==> config.mk <==
export PLATFORM = ihp-sg13g2
export DESIGN_NAME = ps2_host_tx_flat
export DESIGN_NICKNAME = d
export VERILOG_FILES = /design/src/rtl/ps2_host_tx_if.sv /design/src/rtl/ps2_host_tx.sv /design/src/flat_wrapper.sv
export SDC_FILE = /design/constraint.sdc
export NUM_CORES = 1
export LEC_CHECK = 0
export BUFFER_PORTS_ARGS = -buffer_cell sg13g2_buf_4
export CORE_AREA = 25 25 148 151
export DETAILED_ROUTE_END_ITERATION = 10
export DIE_AREA = 0 0 173 176
export GPL_ROUTABILITY_DRIVEN = 0
export HOLD_SLACK_MARGIN = 0.15
export SLEW_MARGIN = 20
export SYNTH_ARGS = -nofsm -noshare
export SYNTH_HDL_FRONTEND = slang
export SYNTH_SLANG_ARGS = --single-unit
==> constraint.sdc <==
create_clock -name clk -period 1.44 [get_ports clk]
set_clock_uncertainty 0.05 [all_clocks]
set_input_delay 0.144 -clock clk [delete_from_list [all_inputs] [get_ports clk]]
set_output_delay 0.144 -clock clk [all_outputs]
set_load 0.02 [all_outputs]
==> src/rtl/ps2_host_tx_if.sv <==
// PS/2 host transmitter bundle: source FIFO pop side, raw PS/2 line levels,
// open-drain line enables and per-byte status.
interface ps2_host_tx_if;
  logic       buf_empty;
  logic [7:0] buf_out;
  logic       rd_en;
  logic       ps2_clk_in;
  logic       ps2_data_in;
  logic       ps2_clk_oe;
  logic       ps2_data_oe;
  logic       tx_busy;
  logic       tx_done;
  logic       tx_err;

  // Transmitter side
  modport master (
    input  buf_empty, buf_out, ps2_clk_in, ps2_data_in,
    output rd_en, ps2_clk_oe, ps2_data_oe, tx_busy, tx_done, tx_err
  );

  // FIFO / line / status-consumer side
  modport slave (
    output buf_empty, buf_out, ps2_clk_in, ps2_data_in,
    input  rd_en, ps2_clk_oe, ps2_data_oe, tx_busy, tx_done, tx_err
  );
endinterface

==> src/rtl/ps2_host_tx.sv <==
// PS/2 host-to-device transmitter. Pops one byte from a FIFO, inhibits the
// bus, issues request-to-send, then shifts data/parity/stop out on the
// device-generated falling clock edges and waits for the bus to go idle.
// Optional feature: define PS2_TX_ACK_CHECK_EN to require the device ack
// (data low at falling edge 11); otherwise edge 11 is consumed unchecked.
module ps2_host_tx #(
  parameter int unsigned INHIBIT_CYC = 10000,
  parameter int unsigned TIMEOUT_CYC = 1500000
) (
  input logic           clk,
  input logic           rst,
  ps2_host_tx_if.master bus
);

  typedef enum logic [3:0] {
    StIdle,
    StPop,
    StLoad,
    StInhibit,
    StReq,
    StData,
    StParity,
    StStop,
    StAck,
    StWaitIdle
  } state_e;

  localparam int unsigned InhW = ($clog2(INHIBIT_CYC + 1) < 1) ? 1 : $clog2(INHIBIT_CYC + 1);
  localparam logic [InhW-1:0] InhLast = InhW'(INHIBIT_CYC - 1);
  localparam logic [20:0] TimeoutVal = 21'(TIMEOUT_CYC);

  state_e          state_q;
  logic            rd_en_q;
  logic            clk_oe_q;
  logic            data_oe_q;
  logic            busy_q;
  logic            done_q;
  logic            err_q;
  logic [7:0]      shift_q;
  logic            parity_q;
  logic [2:0]      bit_cnt_q;
  logic [InhW-1:0] inh_cnt_q;
  logic [20:0]     to_cnt_q;
  logic            ack_ok_q;

  logic [1:0]      clk_sync_q;
  logic [1:0]      data_sync_q;
  logic            clk_prev_q;

  logic            clk_s;
  logic            data_s;
  logic            clk_fall;
  logic            in_frame;
  logic            to_expired;
  logic            to_sat;

  assign clk_s      = clk_sync_q[1];
  assign data_s     = data_sync_q[1];
  assign clk_fall   = clk_prev_q & ~clk_s;
  // Timeout window covers everything after clock release up to the ack edge
  assign in_frame   = (state_q == StData) || (state_q == StParity) ||
                      (state_q == StStop) || (state_q == StAck);
  assign to_expired = (to_cnt_q >= TimeoutVal);
  assign to_sat     = &to_cnt_q;

  assign bus.rd_en       = rd_en_q;
  assign bus.ps2_clk_oe  = clk_oe_q;
  assign bus.ps2_data_oe = data_oe_q;
  assign bus.tx_busy     = busy_q;
  assign bus.tx_done     = done_q;
  assign bus.tx_err      = err_q;

  // Two-flop line synchronizers plus a delayed clock sample for edge detection
  always_ff @(posedge clk or posedge rst) begin
    if (rst) begin
      clk_sync_q  <= 2'b11;
      data_sync_q <= 2'b11;
      clk_prev_q  <= 1'b1;
    end else begin
      clk_sync_q  <= {clk_sync_q[0], bus.ps2_clk_in};
      data_sync_q <= {data_sync_q[0], bus.ps2_data_in};
      clk_prev_q  <= clk_sync_q[1];
    end
  end

  // Transmit sequencer with registered line enables and status pulses
  always_ff @(posedge clk or posedge rst) begin
    if (rst) begin
      state_q   <= StIdle;
      rd_en_q   <= 1'b0;
      clk_oe_q  <= 1'b0;
      data_oe_q <= 1'b0;
      busy_q    <= 1'b0;
      done_q    <= 1'b0;
      err_q     <= 1'b0;
      shift_q   <= 8'h00;
      parity_q  <= 1'b0;
      bit_cnt_q <= 3'd0;
      inh_cnt_q <= '0;
      to_cnt_q  <= 21'd0;
      ack_ok_q  <= 1'b0;
    end else begin
      rd_en_q <= 1'b0;
      done_q  <= 1'b0;
      err_q   <= 1'b0;
      if (in_frame && !to_sat) begin
        to_cnt_q <= to_cnt_q + 21'd1;
      end

      if (in_frame && to_expired) begin
        // Device stopped clocking: drop the byte and free the bus
        clk_oe_q  <= 1'b0;
        data_oe_q <= 1'b0;
        err_q     <= 1'b1;
        busy_q    <= 1'b0;
        state_q   <= StIdle;
      end else begin
        case (state_q)
          StIdle: begin
            if (!bus.buf_empty) begin
              rd_en_q <= 1'b1;
              busy_q  <= 1'b1;
              state_q <= StPop;
            end
          end
          StPop: begin
            // FIFO presents the popped byte during the next cycle
            state_q <= StLoad;
          end
          StLoad: begin
            shift_q   <= bus.buf_out;
            parity_q  <= ~^bus.buf_out;
            inh_cnt_q <= '0;
            clk_oe_q  <= 1'b1;
            state_q   <= StInhibit;
          end
          StInhibit: begin
            if (inh_cnt_q == InhLast) begin
              data_oe_q <= 1'b1;
              state_q   <= StReq;
            end else begin
              inh_cnt_q <= inh_cnt_q + InhW'(1);
            end
          end
          StReq: begin
            // Start bit already on the line; hand the clock to the device
            clk_oe_q  <= 1'b0;
            to_cnt_q  <= 21'd0;
            bit_cnt_q <= 3'd0;
            state_q   <= StData;
          end
          StData: begin
            if (clk_fall) begin
              data_oe_q <= ~shift_q[0];
              shift_q   <= {1'b0, shift_q[7:1]};
              bit_cnt_q <= bit_cnt_q + 3'd1;
              if (bit_cnt_q == 3'd7) begin
                state_q <= StParity;
              end
            end
          end
          StParity: begin
            if (clk_fall) begin
              data_oe_q <= ~parity_q;
              state_q   <= StStop;
            end
          end
          StStop: begin
            if (clk_fall) begin
              data_oe_q <= 1'b0;
              state_q   <= StAck;
            end
          end
          StAck: begin
            if (clk_fall) begin
`ifdef PS2_TX_ACK_CHECK_EN
              ack_ok_q <= ~data_s;
`else
              ack_ok_q <= 1'b1;
`endif
              state_q  <= StWaitIdle;
            end
          end
          StWaitIdle: begin
            if (clk_s && data_s) begin
              done_q  <= ack_ok_q;
              err_q   <= ~ack_ok_q;
              busy_q  <= 1'b0;
              state_q <= StIdle;
            end
          end
          default: begin
            state_q <= StIdle;
          end
        endcase
      end
    end
  end

endmodule

==> src/flat_wrapper.sv <==
// flat-port wrapper written by rule: the top's interface ports become plain ports
module ps2_host_tx_flat 
#(
  parameter int unsigned INHIBIT_CYC = 10000,
  parameter int unsigned TIMEOUT_CYC = 1500000
)
  (clk, rst, bus_buf_empty, bus_buf_out, bus_ps2_clk_in, bus_ps2_data_in, bus_rd_en, bus_ps2_clk_oe, bus_ps2_data_oe, bus_tx_busy, bus_tx_done, bus_tx_err);
  ps2_host_tx_if bus_i ();
  input logic clk;
  input logic rst;
  input wire logic [$bits(bus_i.buf_empty)-1:0] bus_buf_empty;
  input wire logic [$bits(bus_i.buf_out)-1:0] bus_buf_out;
  input wire logic [$bits(bus_i.ps2_clk_in)-1:0] bus_ps2_clk_in;
  input wire logic [$bits(bus_i.ps2_data_in)-1:0] bus_ps2_data_in;
  output wire logic [$bits(bus_i.rd_en)-1:0] bus_rd_en;
  output wire logic [$bits(bus_i.ps2_clk_oe)-1:0] bus_ps2_clk_oe;
  output wire logic [$bits(bus_i.ps2_data_oe)-1:0] bus_ps2_data_oe;
  output wire logic [$bits(bus_i.tx_busy)-1:0] bus_tx_busy;
  output wire logic [$bits(bus_i.tx_done)-1:0] bus_tx_done;
  output wire logic [$bits(bus_i.tx_err)-1:0] bus_tx_err;
  assign bus_i.buf_empty = bus_buf_empty;
  assign bus_i.buf_out = bus_buf_out;
  assign bus_i.ps2_clk_in = bus_ps2_clk_in;
  assign bus_i.ps2_data_in = bus_ps2_data_in;
  assign bus_rd_en = bus_i.rd_en;
  assign bus_ps2_clk_oe = bus_i.ps2_clk_oe;
  assign bus_ps2_data_oe = bus_i.ps2_data_oe;
  assign bus_tx_busy = bus_i.tx_busy;
  assign bus_tx_done = bus_i.tx_done;
  assign bus_tx_err = bus_i.tx_err;
  ps2_host_tx #(.INHIBIT_CYC(INHIBIT_CYC), .TIMEOUT_CYC(TIMEOUT_CYC)) u_core (.clk(clk), .rst(rst), .bus(bus_i));
endmodule
==> out/results.tsv, run 1 <==
metric	value	unit
Power Internal	4500	uW
routed vias	2844	
top-count cell post-synth	dfrbpq_1	
n_taps	0	
setup_tns	0	ns
Yosys warning total	1	
final setup fails	0	
register bit total from synthesis	63	
sequential cell fraction of total power	0.487	
wire per inst	22.0	um
Clock Tree Root	buf_4	
Post-Layout Cell Count	474	
CTS tree	done	
Initial Util	0.402	
Crit path arrival time	1.53	ns
Metal4 routed WL	252	um
DR pass1 iterations	4	
Netlist Area Pre-Place	0.00595	mm^2
Logic pwr share	0.298	
Tightest Hold Check Type	reg -> reg	
fraction of layout cells with a size suffix above 1	0.169	
dpl cells	421	
Clock Path Buffers	2	
max-fanout violation count	1	
IO Pins	19	
H-tree depth	4	
MaxCap Viol Count	0	
switching power share of the total	0.262	
VDD IR-drop max	8350	uV
Die W	173	um
worst slew pin tran	0.220	ns
row count	32	
vias in the first global route	2785	
outcome	finished with violations	
top cells by count, synth	63 x dfrbpq_1, 49 x nor2_1, 33 x o21ai_1, 27 x a21oi_1, 25 x nand3_1	
Pleak	0.510	uW
largest net degree at the start of global routing	17	
Critical Path RT	1.61	ns
Placed Area	0.00652	mm^2
worst setup path class	reg -> reg	
fin. max-slew vios	0	
FMAX	734	MHz
Final ANT Viol Nets	0	
core outline area	0.0148	mm^2
Max-Slew Margin vs Limit	0.912	
Routed Metal3 length	4420	um
die height	176	um
RSZ-0062 raised after global routing	yes	
Remaining DRCs	0	
Cell Pwr Density	825	mW/mm^2
syn nets	370	
Clock Pin Slew Worst Setup and Hold Paths	0.03	ns
initial antenna violation count	0	
Psw	1600	uW
first-pass GRT wire length	16600	um
Crit Path Max Fanout	6	
dpl hpwl	7620	um
ys flop type	dfrbpq_1	
layout overhead on the synthesized area	24.2	%
Inserted Diodes	0	
final hold vios	0	
Via density	6.00	
CP endpoint kind	flip-flop	
total CTS buffers	17	
crit start category	flip-flop	
Seq/Total Area, Yosys	0.519	
Design Power	6100	uW
Clock Latency Late Sink	0.33	ns
Layout Nets	488	
DR iter-0 viols	155	
Mean Syn Cell Area	16.7	um^2
Clk pwr share	0.215	
crit path time final	1.36	ns
dominant cell type by area after synthesis	dfrbpq_1	
Area contributors post-synth	dfrbpq_1 52%, nor2_1 6.0%, o21ai_1 5.0%, a21oi_1 4.1%, nand3_1 3.8%	
Metal2 WL	5760	um
Detailed Route WL	10400	um
die area	0.0304	mm^2
period utilisation layout	0.946	
global route overflow	0	
post-route cell area	0.00739	mm^2
# clock sinks	63	
Mapped Cells	357	
violated checks	fanout limit	
port bufs	18	
Synth cell types	32	
gr usage total	0.0468	
Synth top area share	0.519	
final hold slack	0.148	ns
-- critical path, cell delays in order (launching register included) --
cell	delay, ns
dfrbpq_1	0.21
buf_4	0.11
nor2_2	0.08
nand3_1	0.13
a21oi_2	0.16
nor2b_1	0.08
a22oi_1	0.11
buf_4	0.14
mux2_1	0.16
nand2b_1	0.04
-- registers in the layout, indices dropped and copies added (netlist names) --
register,count
u_core.bus.tx_busy,1
u_core.bus.ps2_data_oe,1
u_core.data_sync_q,2
u_core.to_cnt_q,21
u_core.parity_q,1
u_core.clk_sync_q,2
u_core.ack_ok_q,1
u_core.bus.tx_err,1
u_core.bus.ps2_clk_oe,1
u_core.state_q,4
u_core.bus.tx_done,1
u_core.bit_cnt_q,3
u_core.shift_q,8
u_core.clk_prev_q,1
u_core.inh_cnt_q,14
u_core.bus.rd_en,1
-- cells by family (layout without fill, tap and decap cells) --
logic type	Yosys count	count (layout)	synth area share
and+or+nand+nor	166	166	0.250
AOI/OAI and AO/OA	75	75	0.125
DFF	63	63	0.519
xor gates and xnor gates	27	27	0.0659
buffers and inverters	23	140	0.0308
muxes	3	3	0.00945
-- power by group through the flow --
stage                     registers (uW)  logic [uW]  clock network (uW)
final                               2970        1820                1310
after global routing                3000        2010                1410
after global placement              2970        1530                   0
after detailed placement            2980        1560                   0
after floorplan                     2970        1120                   0
after CTS                           2960        1630                1340
-- cell type report --
cell class,instances,area (um^2)
clock buffer,17,392
clock inverter,1,5.44
fill,846,7420
inverter,11,61.7
multi-input combinational,271,2730
sequential,63,3100
timing repair buffer,111,1100
-- metrics by stage --
step,utilization,worst slack (ns)
after floorplan,-,0.0503
after detailed placement,0.441,0.00755
after global routing,0.499,-0.0469
after global placement,0.441,0.0413
after CTS,0.483,0.00460
final,0.499,0.0772
-- final timing paths --
path / startpoint / end / slack [ns] / cells past startpoint
setup / recovery: u_core.state_q[2]$_DFFE_PP0P_ / u_core.state_q[1]$_DFFE_PP0P_ / 0.08 / 9
hold / removal: u_core.clk_sync_q[0]$_DFF_PP1_ / u_core.clk_sync_q[1]$_DFF_PP1_ / 0.15 / 0
setup reg to reg: u_core.state_q[2]$_DFFE_PP0P_ / u_core.state_q[1]$_DFFE_PP0P_ / 0.08 / 9
hold reg to reg: u_core.clk_sync_q[0]$_DFF_PP1_ / u_core.clk_sync_q[1]$_DFF_PP1_ / 0.15 / 0
max in group asynchronous: rst / u_core.bus.ps2_data_oe$_DFFE_PP0P_ / 0.49 / 5
min in group asynchronous: rst / u_core.clk_sync_q[1]$_DFF_PP1_ / 0.42 / 3
-- layout by cell type, fill, tap and decap left out, drive strengths merged, types with 9 or more instances in the layout --
cell         synthesis  routed
inv                 11      12
nor3                10      10
nor2                54      54
and2                13      13
xnor2               15      15
o21ai               33      33
a21oi               29      29
xor2                12      12
dlygate4sd3          0      13
nand2               20      20
a21o                 9       9
buf                 12     115
nand3               25      25
dfrbpq              63      63
-- metal layers --
metal	global-route usage	up-vias	part of all wire
Metal5	0	-	0
Metal4	0	0	0.024
Metal3	0.0756	52	0.42
Metal2	0.116	1269	0.55
Metal1	-	1523	-
-- repair_timing --
item | in CTS | in global routing
pin swaps | 0 | 18
setup buffers | 3 | 19
hold endpoints to repair | 16 | 1
resized for setup | 2 | 23
hold buffers | 12 | 1
setup endpoints to repair | 3 | 34
(Power assumes the default switching activity.)
==> run 2, diff against run 1 <==
--- a/config.mk
+++ b/config.mk
@@ -6,11 +6,12 @@
 export NUM_CORES = 1
 export LEC_CHECK = 0
 export BUFFER_PORTS_ARGS = -buffer_cell sg13g2_buf_4
-export CORE_AREA = 25 25 148 151
+export CORE_AREA = 25 25 137 140
 export DETAILED_ROUTE_END_ITERATION = 10
-export DIE_AREA = 0 0 173 176
+export DIE_AREA = 0 0 162 165
 export GPL_ROUTABILITY_DRIVEN = 0
 export HOLD_SLACK_MARGIN = 0.15
+export PLACE_DENSITY = 0.7
 export SLEW_MARGIN = 20
 export SYNTH_ARGS = -nofsm -noshare
 export SYNTH_HDL_FRONTEND = slang
==> run 2 against run 1 <==
Against the previous run: the run still ends with fanout limit unresolved; sequential share of layout area grew 0.67 points; cell area down 1.7%; combinational power is 8% lower; setup slack worse by 0.0079 ns; clock-buffer cell count stayed put; critical path type unchanged; critical endpoint is now u_core.state_q[0]$_DFFE_PP0P_.
==> out/results.tsv, run 2 (synthesis results as in run 1) <==
metric	value	unit	change
CTS tree	done		unchanged
Layout Nets	476		was 488
Clock Pin Slew Worst Setup and Hold Paths	0.03	ns	about the same
row count	30		was 32
MaxCap Viol Count	0		unchanged
Metal4 routed WL	241	um	was 252 um
vias in the first global route	2864		was 2785
Hold Path Cell Cnt	0		unchanged
die height	165	um	was 176 um
R2R Setup Slk	0.07	ns	was 0.08 ns
die area	0.0267	mm^2	was 0.0304 mm^2
largest net degree at the start of global routing	17		unchanged
Max-Slew Margin vs Limit	0.887		was 0.912
Remaining DRCs	0		unchanged
crit path launch	u_core.to_cnt_q[5]$_DFF_PP0_		was u_core.state_q[2]$_DFFE_PP0P_
Clock Latency Late Sink	0.33	ns	about the same
DR pass1 iterations	4		unchanged
filler instances	678		was 846
core outline area	0.0126	mm^2	was 0.0148 mm^2
Tightest Hold Check Type	reg -> reg		unchanged
register area	0.00309	mm^2	was 0.00310 mm^2
fin. max-slew vios	0		unchanged
most common cell after layout, fill and taps aside	dfrbpq_1		was buf_1
port bufs	18		unchanged
Detailed Route WL	9810	um	was 10400 um
outcome	finished with violations		unchanged
worst hold path endpoint	u_core.clk_prev_q$_DFF_PP1_		was u_core.clk_sync_q[1]$_DFF_PP1_
gr usage total	0.0529		was 0.0468
n_taps	0		unchanged
crit start category	flip-flop		unchanged
Design Power	5930	uW	was 6100 uW
Inserted Diodes	0		unchanged
worst slew pin tran	0.283	ns	was 0.220 ns
Clock Path Buffers	2		unchanged
setup_tns	0	ns	unchanged
IO Pins	19		unchanged
dpl hpwl	7140	um	was 7620 um
Cell Pwr Density	816	mW/mm^2	was 825 mW/mm^2
FMAX	730	MHz	was 734 MHz
max reg flops	21		unchanged
multi-input logic area	0.00269	mm^2	was 0.00273 mm^2
Pleak	0.381	uW	was 0.510 uW
Final Core Density	0.575		was 0.499
Crit path arrival time	1.54	ns	was 1.53 ns
first-pass GRT wire length	16200	um	was 16600 um
routed vias	2768		was 2844
initial antenna violation count	0		unchanged
layout overhead on the synthesized area	22.0	%	was 24.2%
DR iter-0 viols	117		was 155
CP endpoint kind	flip-flop		unchanged
VDD IR-drop max	8710	uV	was 8350 uV
final setup fails	0		unchanged
Routed Metal3 length	4590	um	was 4420 um
violated checks	fanout limit		unchanged
wire per inst	21.2	um	was 22.0 um
Critical Path RT	1.60	ns	was 1.61 ns
most frequent cells in the layout	59 x dfrbpq_1, 54 x buf_1, 49 x nor2_1		was 63 x buf_1, 56 x dfrbpq_1, 49 x nor2_1
period utilisation layout	0.952		was 0.946
H-tree depth	4		unchanged
# clock sinks	63		unchanged
Final ANT Viol Nets	0		unchanged
Metal2 WL	4980	um	was 5760 um
Die W	162	um	was 173 um
worst setup path class	reg -> reg		unchanged
global route overflow	0		unchanged
worst r2r dst	u_core.state_q[0]$_DFFE_PP0P_		was u_core.state_q[1]$_DFFE_PP0P_
crit path time final	1.37	ns	was 1.36 ns
Via density	5.99		was 6.00
fraction of layout cells with a size suffix above 1	0.145		was 0.169
Biggest register	u_core.to_cnt_q		unchanged
final hold vios	0		unchanged
total CTS buffers	17		unchanged
hold path start	u_core.clk_sync_q[1]$_DFF_PP1_		was u_core.clk_sync_q[0]$_DFF_PP1_
reg2reg start	u_core.to_cnt_q[5]$_DFF_PP0_		was u_core.state_q[2]$_DFFE_PP0P_
Top Registers	u_core.to_cnt_q x21, u_core.inh_cnt_q x14, u_core.shift_q x8		unchanged
max-fanout violation count	1		unchanged
Clock Tree Root	buf_4		unchanged
Initial Util	0.471		was 0.402
R2R depth	9		unchanged
Crit Path Max Fanout	5		was 6
-- run 2: cell types whose count changed in the layout (fill, tap and decap cells not counted), sizes merged --
cell         change
buf             -13
dlygate4sd3      +1
-- run 2: timing repair --
item	4_1_cts	5_1_grt
endpoints found under the setup margin	0	30
setup buffers	0	11
gates resized for setup	0	11
endpoints found under the hold margin	22	0
hold buffers	14	0
-- run 2: per-stage QoR --
stage	hold WS [ns]	setup slack, ns	cell area (um^2)	cells
finish	0.168	0.0693	7260	462
global route	0.184	-0.0491	7260	462
CTS	0.172	0.00658	7150	451
detailed placement	0.135	0.0173	6520	419
global placement	0.134	0.0348	6520	419
floorplan	0.134	0.0503	5950	357
-- run 2: worst max-delay path: stages (launching register included) --
cell	delay [ns]
dfrbpq_2	0.20
a21o_1	0.11
nand3_1	0.09
a221oi_1	0.17
buf_2	0.14
nor2b_1	0.11
a22oi_1	0.09
buf_2	0.11
nor3_1	0.09
a21o_1	0.09
-- run 2: power by group --
group,switching [uW],total [uW],internal [uW]
clock,470,1310,837
combinational,928,1670,741
sequential,130,2950,2820
-- run 2: how the worst max path moves through the flow --
stage | end | slack (ns) | depth (start not counted)
floorplan | u_core.inh_cnt_q[13]$_DFFE_PP0P_ | 0.05 | 7
global placement | u_core.shift_q[6]$_DFFE_PP0P_ | 0.03 | 8
detailed placement | u_core.state_q[2]$_DFFE_PP0P_ | 0.02 | 8
CTS | u_core.state_q[2]$_DFFE_PP0P_ | 0.007 | 8
global route | u_core.state_q[0]$_DFFE_PP0P_ | -0.05 | 9
finish | u_core.state_q[0]$_DFFE_PP0P_ | 0.07 | 9
-- run 2: final cells by class --
class / instances / share of cell area
timing repair buffer: 99 / 0.140
clock inverter: 1 / 0.000750
clock buffer: 17 / 0.0540
sequential: 63 / 0.426
inverter: 11 / 0.00850
multi-input combinational: 271 / 0.371
-- run 2: routing by layer --
metal,GRT usage,up-vias,share of wire
Metal1,-,1494,-
Metal3,0.0885,46,0.47
Metal2,0.127,1228,0.51
Metal4,0.000521,0,0.025
Metal5,0,-,0
